`config.mk`:
```
export PLATFORM = ihp-sg13g2
export DESIGN_NAME = mem_wb_writeback
export DESIGN_NICKNAME = d
export VERILOG_FILES = /design/src/rtl/mem_wb_writeback.sv
export SDC_FILE = /design/constraint.sdc
export NUM_CORES = 1
export LEC_CHECK = 0
export BUFFER_PORTS_ARGS = -buffer_cell sg13g2_buf_2
export CORE_MARGIN = 20
export CORE_UTILIZATION = 40
export CTS_CLUSTER_SIZE = 6
export DETAILED_ROUTE_END_ITERATION = 10
export SETUP_SLACK_MARGIN = 0.5
export SYNTH_ARGS = -nofsm -noshare
export SYNTH_HDL_FRONTEND = slang
export SYNTH_SLANG_ARGS = --single-unit
```
`constraint.sdc`:
```
create_clock -name clk -period 1.5 [get_ports clk]
set_input_delay 0.3 -clock clk [delete_from_list [all_inputs] [get_ports clk]]
set_output_delay 0.3 -clock clk [all_outputs]
set_load 0.005 [all_outputs]
```
`src/rtl/mem_wb_writeback.sv`:
```
// MEM/WB pipeline register and write-back driver: captures MEM results,
// extracts/extends load data, drives the register-file write port and
// counts retired instructions.
// Ports:
//   clk, rst_n, stall, flush       : clock, async active-low reset, control
//   mem_*                          : MEM-stage entry fields
//   regWrite, writeReg, writeData  : register-file write port
//   wb_valid, misaligned, retired  : WB status and retired counter
module mem_wb_writeback #(
    parameter int CNT_WIDTH  = 32,
    parameter bit BIG_ENDIAN = 1'b1
) (
    input  logic                 clk,
    input  logic                 rst_n,
    input  logic                 stall,
    input  logic                 flush,
    input  logic                 mem_valid,
    input  logic                 mem_regWrite,
    input  logic                 mem_memToReg,
    input  logic                 mem_link,
    input  logic [1:0]           mem_loadSize,
    input  logic                 mem_loadUnsigned,
    input  logic [4:0]           mem_writeReg,
    input  logic [31:0]          mem_aluResult,
    input  logic [31:0]          mem_readData,
    input  logic [31:0]          mem_pcPlus4,
    output logic                 regWrite,
    output logic [4:0]           writeReg,
    output logic [31:0]          writeData,
    output logic                 wb_valid,
    output logic                 misaligned,
    output logic [CNT_WIDTH-1:0] retired
);

    typedef struct packed {
        logic        valid;
        logic        reg_write;
        logic        mem_to_reg;
        logic        link;
        logic [1:0]  load_size;
        logic        load_unsigned;
        logic [4:0]  write_reg;
        logic [31:0] alu_result;
        logic [31:0] read_data;
        logic [31:0] pc_plus4;
    } wb_t;

    wb_t                 wb;
    wb_t                 mem_in;
    logic [CNT_WIDTH-1:0] cnt;

    always_comb begin
        mem_in               = '0;
        mem_in.valid         = mem_valid;
        mem_in.reg_write     = mem_regWrite;
        mem_in.mem_to_reg    = mem_memToReg;
        mem_in.link          = mem_link;
        mem_in.load_size     = mem_loadSize;
        mem_in.load_unsigned = mem_loadUnsigned;
        mem_in.write_reg     = mem_writeReg;
        mem_in.alu_result    = mem_aluResult;
        mem_in.read_data     = mem_readData;
        mem_in.pc_plus4      = mem_pcPlus4;
    end

    always_ff @(posedge clk or negedge rst_n) begin
        if (!rst_n) begin
            wb <= '0;
        end else if (flush) begin
            wb <= '0;
        end else if (!stall) begin
            wb <= mem_in;
        end
    end

    // The outgoing entry completes whenever it leaves WB, even if the
    // slot behind it is being flushed.
    always_ff @(posedge clk or negedge rst_n) begin
        if (!rst_n) begin
            cnt <= '0;
        end else if (wb.valid && !stall) begin
            cnt <= cnt + CNT_WIDTH'(1);
        end
    end

    logic [1:0]  lane;
    logic [1:0]  byte_sel;
    logic        half_sel;
    logic [7:0]  byte_v;
    logic [15:0] half_v;
    logic [31:0] load_v;
    logic        is_half;
    logic        is_word;

    always_comb begin
        lane     = wb.alu_result[1:0];
        // Big-endian lane 0 lives in the top byte, so invert the index.
        byte_sel = BIG_ENDIAN ? ~lane : lane;
        half_sel = BIG_ENDIAN ? ~lane[1] : lane[1];
        byte_v   = wb.read_data[{byte_sel, 3'b000} +: 8];
        half_v   = wb.read_data[{half_sel, 4'b0000} +: 16];
        is_half  = (wb.load_size == 2'b01);
        is_word  = (wb.load_size[1] == wb.load_size[0]);
        load_v   = wb.read_data;
        unique case (wb.load_size)
            2'b10: begin
                load_v = {{24{byte_v[7] & ~wb.load_unsigned}}, byte_v};
            end
            2'b01: begin
                load_v = {{16{half_v[15] & ~wb.load_unsigned}}, half_v};
            end
            default: begin
                load_v = wb.read_data;
            end
        endcase
    end

    always_comb begin
        writeData = wb.alu_result;
        priority case (1'b1)
            wb.link:       writeData = wb.pc_plus4;
            wb.mem_to_reg: writeData = load_v;
            default:       writeData = wb.alu_result;
        endcase
    end

    always_comb begin
        misaligned = wb.valid & wb.mem_to_reg &
                     ((is_half & lane[0]) | (is_word & (lane != 2'b00)));
        regWrite   = wb.valid & wb.reg_write &
                     (wb.write_reg != 5'd0) & ~misaligned;
        writeReg   = wb.write_reg;
        wb_valid   = wb.valid;
        retired    = cnt;
    end

endmodule

```
# [Word-level counts from Yosys, hierarchy flattened]
# Cells that the tools add are included.
[totals] ff_bits=140 in_bits=112 output_inout_bits=72
[classes] n_addsub=1 n_eq_ne=4 n_shift=2 mux=5 n_bitwise=14 n_reduce_logical=4
[ops] op="108-bit two-way mux" n=2
[ops] op="32-bit two-way mux" n=2
[ops] op="32-bit one-hot mux with 2 select lines" n=1
[ops] op="32-bit by 1-bit adder with 32-bit output, second input constant" n=1
[ops] op="32-bit by 6-bit indexed part select with 16-bit output" n=1
[ops] op="32-bit by 6-bit indexed part select with 8-bit output" n=1
[ops] op="1-bit bitwise AND" n=9
[ops] op="5-bit nonzero test" n=1
[ops] op="1-bit NOT" n=3
[ops] op="2-bit by 1-bit equality test with 1-bit output, second input constant" n=1
[ops] op="2-bit equality test, second input constant" n=1
[ops] op="2-bit by 1-bit inequality test with 1-bit output, second input constant" n=1
[ops] op="2-bit NOT" n=1
[ops] op="2-bit nonzero test" n=1
[ops] op="1-bit equality test" n=1
[ops] op="1-bit logical AND" n=1
[ops] op="1-bit zero test" n=1
[ops] op="1-bit bitwise OR" n=1

# [Logic depth before layout (Yosys ltp)]
# Gate-level depths: netlist of run 1.
[depth] ltp_word=6 depth_mapped=7

# [Least setup slack after synthesis of run 1]
# OpenSTA, ideal clock, no wires.
[synth_timing] path_type="flip-flop to output port" startpoint="register wb, in the netlist lane[1]" endpoint="output port writeData[20]" arrival_ps=952 t_required_ps=1200 slack_ps=248 path_stages_with_launch=8 cell_sequence="dfrbpq_1 buf_2 mux4_1 a22oi_1 or2_1 buf_4 buf_2 a22oi_1"
[synth_between] elab_chain_len=6 word_cells_on_any_way=9
[synth_rtl] item="start: declaration" line="48" text="wb_t wb;"
[synth_rtl] item="start signal: assignment" line="72" text="wb <= mem_in;"
[synth_rtl] item="1-bit NOT or 2-bit NOT (tied branches)" line="99, 98"
[synth_rtl] item="32-bit by 6-bit indexed part select with 16-bit output or 32-bit by 6-bit indexed part select with 8-bit output (tied branches)" line="101, 100"
[synth_rtl] item="1-bit bitwise AND, on equally long branches" line="110, 107"
[synth_rtl] item="32-bit one-hot mux with 2 select lines *" line="105" text="unique case (wb.load_size)"
[synth_rtl] item="32-bit two-way mux * (2 in series)" line="120" text="priority case (1'b1)"
[synth_rtl] item="end: declaration" line="29" text="output logic [31:0] writeData,"
# Mark *: on every way between the ends. The rest lies on a longest branch, timed or not.

# [Worst setup path after layout of run 1]
[layout_timing] startpoint="register wb, in the netlist lane[1]" endpoint="output port writeData[30]"
# The elaborated chain is that of the path after synthesis.

==> impl_results.md, run 1 <==
- Aggregate routed wire length: 37.1 mm
- Max-slew violations: 0
- Final instance area: 0.0181 sq mm
- RR Startpoint: retired[0]$_DFFE_PN0P_
- CTS buffer count: 49
- Slowest-stage cell, CP: mux4_1
- Synth unique cells: 31
- Post-synth top area share: 52.0%
- Compound-Gate Fraction of Synth Area: 15.7%
- Routed Antenna Nets: 0
- Leading area contributor after synthesis: dfrbpq_1
- Max frequency: 565 MHz
- Setup CP Type: register to output pin
- CTS tree: built
- Initial DRT Pass Iterations: 5
- # Taps: 0
- # clock sinks: 140
- Starting DRC count in detailed routing: 367
- Failing checks: max-fanout violations, negative setup slack
- Max cap viols: 0
- Largest net degree at the start of global routing: 17
- Mapped Area: 0.0132 sq mm
- P_sw: 2.00 mW
- Diodes inserted: 0
- Initial antenna violation count: 0
- Mapped Cells: 853
- Mux cell area share after synthesis: 1.39%
- Count of final setup violators: 32
- Fin crit share: 118%
- Vias/cell: 5.94
- DP HPWL: 29.1 mm
- Die Ht: 222 um
- First-pass GRT wire length: 54.0 mm
- H-tree depth: 5
- Worst setup path start: lane[1]$_DFFE_PN0P_
- Synthesized flop and latch total: 140
- Gate power share: 9.3%
- Number of buffers added on ports: 183
- Status: finished, violations left
- Hold_sp: mem_pcPlus4[9]
- Internal: 8.99 mW
- Static leakage power: 1000 nW
- R2R Setup Slk: 0.27 ns
- Critical Path RT: 1.20 ns
- Routed len/inst: 30.4 um
- Core Region: 0.0321 sq mm
- Routability cong.: 0.563
- Largest family of logic cells by synthesized area: simple AND/OR/NAND/NOR gates
- Initial Util: 41.0%
- Crit path launch type: register
- Final Hold Fails: 0
- HP Class: input port to register
- Xor/xnor share of the synthesized area: 3.52%
- Slew headroom: 90.1%
- Mapped Nets: 965
- Skew-Pair Late Insertion Delay: 0.37 ns
- Die Width: 222 um
- Post-synthesis simple-gate area fraction: 21.8%
- Max-fanout violation count: 1
- Clock Power Share: 41.5%
- R2R depth: 8
- Crit path to: writeData[30]
- CTS Buffer Depth: 3
- Worst flop-to-flop path endpoint: retired[12]$_DFFE_PN0P_
- Synth top area cells: dfrbpq_1 (52%), nand2_1 (14%), a21oi_1 (9.2%), buf_1 (3.6%), o21ai_1 (3.6%)
- Root buf cell: buf_8
- Worst VDD drop: 10.6 mV
- Drt drc: 0
- Final WS setup: -0.271 ns
- Critical Path Sink Type: output pin
- Area after DPL: 0.0156 sq mm
- Max stage delay on crit path: 0.22 ns
- Nets: 1324
- Post-synthesis area per instance: 15.5 sq um
- Vias: 7257
- Part of the power in registers: 49.2%
- Clk slew on worst S/H paths: 0.03 ns
- Sw Share: 18.2%
- Rows: 47
- Area growth syn-to-layout: 37.4%
- Share of cells above drive strength 1: 30.2%
- RSZ-0062 raised after global routing: yes
- Clock Skew: 0.00627 ns
- Ports: 184
- Die area: 0.0491 sq mm
- Hold slack: 0.105 ns
- Vias in the first global route: 7448
- CP cell instances: mux4_1 > a22oi_1 > or2_2 > buf_2 > a22oi_1 > buf_2
- Seq/Total Area, Yosys: 52.0%
- Synth warn: 1
- Worst-Margin Slew: 0.247 ns
- Total congestion overflow: 0
- Post-layout minimum cycle time: 1.77 ns
- GR Util All Layers: 9.85%
- PwrDens: 607 mW/mm^2
- WP data arrival: 1.47 ns
- CP max FO: 5
metrics by stage:
stage               instances  setup TNS (ns)  utilization, %  power, mW  setup WS [ns]
floorplan                 853               0               -       5.77          0.319
global placement         1104               0            48.4       6.24         0.0343
detailed placement       1105               0            48.4       6.25        0.00184
CTS                      1195           -6.61            54.9       11.0         -0.255
global route             1222           -9.56            56.4       11.3         -0.337
finish                   1222           -6.45            56.4       11.0         -0.271
layer usage:
layer / vias to the layer above / GRT usage (%) / wire length (um)
Metal1: 3721 / - / -
Metal2: 3367 / 25.0 / 19400
Metal3: 169 / 15.5 / 16600
Metal4: 0 / 0 / 1090
Metal5: - / 0 / 0
sequential cells by signal, summed over array words and instances, names as in the netlist:
| name | cells |
|---|---|
| wb | 100 |
| writeReg | 5 |
| lane | 2 |
| retired | 32 |
| wb_valid | 1 |
worst max-delay path: cells and delay by family (launching register included):
family / cells / cell delay (ns)
AO/OA/AOI/OAI: 2 / 0.25
buffers and inverters: 2 / 0.24
multiplexers: 1 / 0.22
flip-flops: 1 / 0.21
AND/OR/NAND/NOR: 1 / 0.20
what timing repair did:
action | in CTS | in global routing
endpoints found under the setup margin | 82 | 88
hold buffers | 0 | 0
gates resized for setup | 68 | 44
setup buffers | 29 | 27
gates cloned | 0 | 0
pin swaps | 37 | 35
cell usage after synthesis:
cell type,n
o21ai_1,52
nor4_1,3
buf_1,66
nand3_1,18
nand4_1,7
nor3_1,20
nand2_1,262
nor2b_1,1
a221oi_1,8
mux2_1,8
dfrbpq_1,140
a21oi_1,134
a22oi_1,24
and2_1,3
nand2b_1,10
nand3b_1,13
mux4_1,1
or4_1,1
buf_2,9
nor2b_2,2
and3_1,5
nor4_2,1
buf_4,2
or2_1,1
xor2_1,12
buf_8,2
inv_1,19
and4_1,3
nor2_1,5
xnor2_1,20
nor2_2,1
area by class of cell:
class                      instances  area, sq um
clock buffer                      49         1500
clock inverter                    12         65.3
fill                            1796        14000
inverter                          19          103
multi-input combinational        615         5800
sequential                       140         6920
timing repair buffer             387         3730
power groups by stage:
stage	logic (mW)	registers, mW	clock network [mW]
after floorplan	0.381	5.39	0
after global placement	0.816	5.43	0
after detailed placement	0.822	5.43	0
after CTS	0.981	5.40	4.58
after global routing	1.12	5.42	4.78
final	1.02	5.41	4.57
cell usage in the layout (no fill, tap or decap), drive strengths merged, types with 10 or more instances in the layout:
| cell type | instances |
|---|---|
| xnor2 | 20 |
| nor3 | 20 |
| xor2 | 12 |
| o21ai | 52 |
| nand2 | 262 |
| nand3b | 13 |
| a21oi | 134 |
| nand2b | 10 |
| dfrbpq | 140 |
| inv | 31 |
| a22oi | 24 |
| buf | 436 |
| nand3 | 18 |
cell families (layout without fill, tap and decap cells):
kind of cell | count (synthesis) | count (layout)
buffers and inverters | 98 | 467
muxes | 9 | 9
and+or+nand+nor | 356 | 356
DFF | 140 | 140
AOI/OAI and AO/OA | 218 | 218
xor gates and xnor gates | 32 | 32
worst min-delay path by stage:
stage,endpoint,depth (start not counted)
after detailed placement,retired[31]$_DFFE_PN0P_,1
final,wb[9]$_DFFE_PN0P_,3
after global placement,retired[31]$_DFFE_PN0P_,1
after floorplan,retired[31]$_DFFE_PN0P_,1
after global routing,wb[56]$_DFFE_PN0P_,3
after CTS,wb[9]$_DFFE_PN0P_,3
Note: power is estimated with default switching activity, not from simulation.
==> inputs of run 2 (changes only) <==
- BUFFER_PORTS_ARGS: -buffer_cell sg13g2_buf_2 -> default
- DONT_BUFFER_PORTS: default -> 1
==> run 2 against run 1 <==
The run ends with negative hold slack, max-fanout violations, negative setup slack unresolved. Clock skew is 0.0033 ns lower. Sequential share of layout area is 5.8 points higher. Routed wire length is 7.8% lower. Total power is 4.4% lower. Critical endpoint is now writeData[12].
==> impl_results.md, run 2 (synthesized netlist as in run 1, its figures left out) <==
- Die Ht: 222 um
- Hold slack: -0.00544 ns
- CTS buffer count: 49
- Largest register by flop count: wb
- Core Region: 0.0321 sq mm
- R2R Setup Slk: 0.27 ns
- Total congestion overflow: 0
- Max cap viols: 0
- Worst setup path start: wb[103]$_DFFE_PN0P_
- Ports: 184
- Failing checks: negative hold slack, max-fanout violations, negative setup slack
- DP HPWL: 24.9 mm
- Final WS setup: -0.126 ns
- Fin crit share: 108%
- Crit path launch type: register
- Max reg flops: 100
- Drt drc: 0
- CTS Buffer Depth: 3
- Status: finished, violations left
- Max frequency: 615 MHz
- GR Util All Layers: 9.19%
- Critical Path Sink Type: output pin
- Skew-Pair Late Insertion Delay: 0.36 ns
- Count of final setup violators: 32
- Worst flop-to-flop path endpoint: retired[30]$_DFFE_PN0P_
- Hold-fix buffers, CTS: 0
- Rows: 47
- Clock Skew: 0.00298 ns
- Area growth syn-to-layout: 18.8%
- R2R depth: 6
- Hold_sp: flush
- Final Hold Fails: 6
- Fin cells: 940
- Diodes inserted: 0
- # clock sinks: 140
- Setup CP Type: register to output pin
- RR Startpoint: retired[0]$_DFFE_PN0P_
- Worst-Margin Slew: 0.269 ns
- Number of buffers added on ports: 0
- Die Width: 222 um
- Initial DRT Pass Iterations: 4
- First-pass GRT wire length: 49.8 mm
- Static leakage power: 1130 nW
- Min-Delay Path Depth: 1
- Initial Util: 41.0%
- H-tree depth: 5
- Share of cells above drive strength 1: 18.4%
- CTS tree: built
- Vias/cell: 6.63
- HP Class: input port to register
- Post-layout minimum cycle time: 1.63 ns
- Routed Antenna Nets: 0
- Die area: 0.0491 sq mm
- PwrDens: 671 mW/mm^2
- Max-slew violations: 0
- Root buf cell: buf_8
- Worst VDD drop: 20.4 mV
- Inst Count DP: 851
- Fill count: 1872
- Slew headroom: 89.3%
- Largest net degree at the start of global routing: 141
- Nets: 1042
- Critical Path RT: 1.20 ns
- Max-fanout violation count: 1
- Vias: 6231
- WP data arrival: 1.33 ns
- # Taps: 0
- Vias in the first global route: 6403
- Hold EP: wb[20]$_DFFE_PN0P_
- Clk slew on worst S/H paths: 0.03 ns
- Routability cong.: 0.563
- RSZ-0062 raised after global routing: yes
- Commonest non-fill, non-tap cell in the layout: nand2_1
- Starting DRC count in detailed routing: 388
- Most frequent cells in the layout: nand2_1 (258), dfrbpq_1 (125), a21oi_1 (121)
- Routed len/inst: 36.4 um
- Setup WS pre-CTS: -0.00424 ns
- Final Core Density: 48.7%
- CP max FO: 8
- Initial antenna violation count: 0
- Aggregate routed wire length: 34.2 mm
==> run 2: cell count changes in the layout (fill, tap and decap cells not counted), moves of 2 or more <==
cell / delta
buf_2: -173
buf_1: -93
dfrbpq_1: +21
dfrbpq_2: -21
buf_8: -19
a21oi_1: -12
a21oi_2: +12
buf_16: +5
buf_4: -2
inv_1: -2
==> run 2: power breakdown <==
| group | internal, mW | total (mW) | switching [mW] |
|---|---|---|---|
| clock network | 3.18 | 4.56 | 1.37 |
| registers | 5.29 | 5.42 | 0.131 |
| logic | 0.239 | 0.532 | 0.293 |
| total | 8.71 | 10.5 | 1.80 |
==> run 2: worst max-delay path by stage <==
stage	cells after the start	end	slack [ns]
finish	6	writeData[12]	-0.13
global route	7	writeData[15]	-0.21
CTS	5	writeData[26]	-0.15
detailed placement	5	writeData[4]	-0.004
global placement	5	misaligned	0.08
floorplan	7	writeData[20]	0.32
==> run 2: critical path, stage by stage (launching register included) <==
cell and delay (ns):
dfrbpq_2 0.20, buf_1 0.09, o21ai_1 0.15, buf_4 0.16, o21ai_1 0.09, nor3_2 0.14
o21ai_1 0.13
==> run 2: per-layer routing <==
layer	part of all wire, %	routed length [um]	global-route usage [%]
Metal5	0	0	0
Metal3	46	15700	14.8
Metal2	51	17400	22.7
Metal4	3.3	1120	0.145
==> run 2: area by class of cell <==
type	instances	area (sq um)	area share [%]
flip-flops and latches	140	6890	44.0
multi-input cells	615	5860	37.4
clock buffers	49	1500	9.61
repair buffers	105	1230	7.87
inverters	19	111	0.707
clock inverters	12	65.3	0.417
==> run 2: stage by stage <==
stage / power [mW] / setup TNS, ns / hold slack (ns) / area, sq um
2_1_floorplan: 5.77 / 0 / 0.256 / 13500
3_3_place_gp: 5.91 / 0 / 0.278 / 13400
3_5_place_dp: 5.92 / -0.00424 / 0.284 / 13400
4_1_cts: 10.5 / -3.66 / 0.0139 / 15400
5_1_grt: 10.8 / -5.97 / 0.0111 / 15700
6_report: 10.5 / -2.90 / -0.00544 / 15700
==> run 2: what timing repair did <==
action	4_1_cts	5_1_grt
gates resized for setup	64	34
setup buffers	21	7
hold endpoints to repair	0	0
endpoints found under the setup margin	60	156
pin swaps	30	30
==> inputs of run 3 (changes only) <==
- clock period: 1.5 -> 2.1 ns (I/O delays scaled with it)
==> run 3 against run 2 <==
Global-route usage shrank 0.43 points. The flow finishes with violations (max-fanout violations). Worst hold slack gained 0.12 ns. Sequential cell count did not move. Non-clock buffer count decreased by 30. Sequential share of layout area up 2.1 points. Total power fell by 29%. Via count is 0.87% lower. Routed wire length is 4.5% lower. Clock skew increased by 0.0018 ns. Highest routed layer unchanged. Setup slack improved by 0.45 ns. Final cell count down 3.2%.
==> impl_results.md, run 3 (synthesized netlist as in run 1, its figures left out) <==
- Status: finished, violations left
- Failing checks: max-fanout violations
- Share of cells above drive strength 1: 11.2%
- CTS buffer count: 49
- Largest register by flop count: wb
- Most frequent cells in the layout: nand2_1 (261), a21oi_1 (132), dfrbpq_1 (132)
- Number of buffers added on ports: 0
- Post-layout minimum cycle time: 1.77 ns
- WP data arrival: 1.35 ns
- CTS tree: built
- Metal2 wire length: 16.3 mm
- Starting DRC count in detailed routing: 358
- Area growth syn-to-layout: 13.2%
- Clock Skew: 0.00474 ns
- Root buf cell: buf_8
- Critical Path Sink Type: output pin
- # Taps: 0
- Max-fanout violation count: 1
- Routed len/inst: 35.9 um
- Max frequency: 564 MHz
- Setup WS pre-CTS: 0.435 ns
- RSZ-0062 raised after global routing: yes
- Vias: 6177
- Critical Path RT: 1.68 ns
- CTS Buffer Depth: 3
- Hold-fix buffers, CTS: 0
- Diodes inserted: 0
- Reg area: 0.00687 sq mm
- GR Util All Layers: 8.76%
- Die Ht: 222 um
- Skew-Pair Late Insertion Delay: 0.37 ns
- Slew headroom: 83.9%
- PwrDens: 499 mW/mm^2
- Final WS setup: 0.328 ns
- Slowest-stage cell, CP: mux4_1
- Initial DRT Pass Iterations: 4
- Fin crit share: 84.4%
- Top Metal Used: Metal4
- Routed Antenna Nets: 0
- Largest net degree at the start of global routing: 141
- HP Class: input port to register
- Rows: 47
- Aggregate routed wire length: 32.7 mm
- # clock sinks: 140
- Metal3 wire length: 14.9 mm
- Total congestion overflow: 0
- First-pass GRT wire length: 47.7 mm
- Setup CP Type: register to output pin
- Clk slew on worst S/H paths: 0.03 ns
- Max cap viols: 0
- Nets: 1012
- Worst-Margin Slew: 0.404 ns
- Initial antenna violation count: 0
- Die Width: 222 um
- Worst path most repeated cell: a22oi_1
- Static leakage power: 1160 nW
- WP buf/inv: 1
- Routability cong.: 0.553
- Max reg flops: 100
- Worst setup path start: lane[1]$_DFFE_PN0P_
- Vias in the first global route: 6157
- Commonest non-fill, non-tap cell in the layout: nand2_1
- Ports: 184
- Fill count: 1887
- Max-slew violations: 0
- Hold_sp: flush
- H-tree depth: 5
- CP max FO: 6
- Total power: 7.44 mW
- DP HPWL: 23.8 mm
- Drt drc: 0
- RR Startpoint: retired[0]$_DFFE_PN0P_
- Die area: 0.0491 sq mm
- Final Hold Fails: 0
- Initial Util: 41.0%
- Delay-heaviest family, CP: compound AO/OA/AOI/OAI gates
- Max stage delay on crit path: 0.23 ns
- Crit path launch type: register
- Fin Setup TNS: 0 ns
- Worst VDD drop: 11.2 mV
- Area of the multi-input gates: 0.00567 sq mm
- Count of final setup violators: 0
- Core Region: 0.0321 sq mm
- CP cell instances: mux4_1 > a22oi_1 > or2_2 > buf_8 > a22oi_1
- Vias/cell: 6.79
- Routed Metal4 length: 1.50 mm
[run 3: cell types whose count changed in the layout (fill, tap and decap cells not counted), sizes merged]
| cell | change |
|---|---|
| buf | -30 |
[run 3: stage by stage]
step / instances / instance area, sq um / hold WS [ns] / util [%]
2_1_floorplan: 853 / 13200 / 0.264 / -
3_3_place_gp: 831 / 13000 / 0.282 / 40.4
3_5_place_dp: 832 / 13000 / 0.288 / 40.4
4_1_cts: 902 / 14800 / 0.138 / 46.1
5_1_grt: 910 / 14900 / 0.132 / 46.4
6_report: 910 / 14900 / 0.119 / 46.4
[run 3: repair_timing]
| action | 4_1_cts | 5_1_grt |
|---|---|---|
| gates resized for setup | 52 | 4 |
| hold endpoints to repair | 0 | 0 |
| pin swaps | 36 | 29 |
| endpoints found under the setup margin | 34 | 33 |
| setup buffers | 9 | 8 |
[run 3: path summary, 6_finish.rpt]
check | endpoint | slack [ns] | cells past startpoint
max | writeData[29] | 0.33 | 5
min | wb[91]$_DFFE_PN0P_ | 0.12 | 1
max reg2reg | retired[24]$_DFFE_PN0P_ | 0.61 | 5
min reg2reg | wb[21]$_DFFE_PN0P_ | 0.29 | 2
max in group asynchronous | retired[0]$_DFFE_PN0P_ | 1.70 | 0
min in group asynchronous | retired[29]$_DFFE_PN0P_ | 0.17 | 0
[run 3: layout make-up]
class,count,share of cell area (%)
multi-input combinational,615,38.0
timing repair buffer,75,4.72
sequential,140,46.0
inverter,19,0.729
clock inverter,12,0.438
clock buffer,49,10.1
[run 3: routing by layer]
| metal | vias to the layer above | global-route usage [%] |
|---|---|---|
| Metal5 | - | 0 |
| Metal4 | 0 | 0.253 |
| Metal3 | 164 | 14.1 |
| Metal2 | 2914 | 21.5 |
| Metal1 | 3099 | - |
[run 3: power breakdown]
part / switching, mW / internal, mW
combinational: 0.194 / 0.141
sequential: 0.0924 / 3.78
clock: 0.969 / 2.27
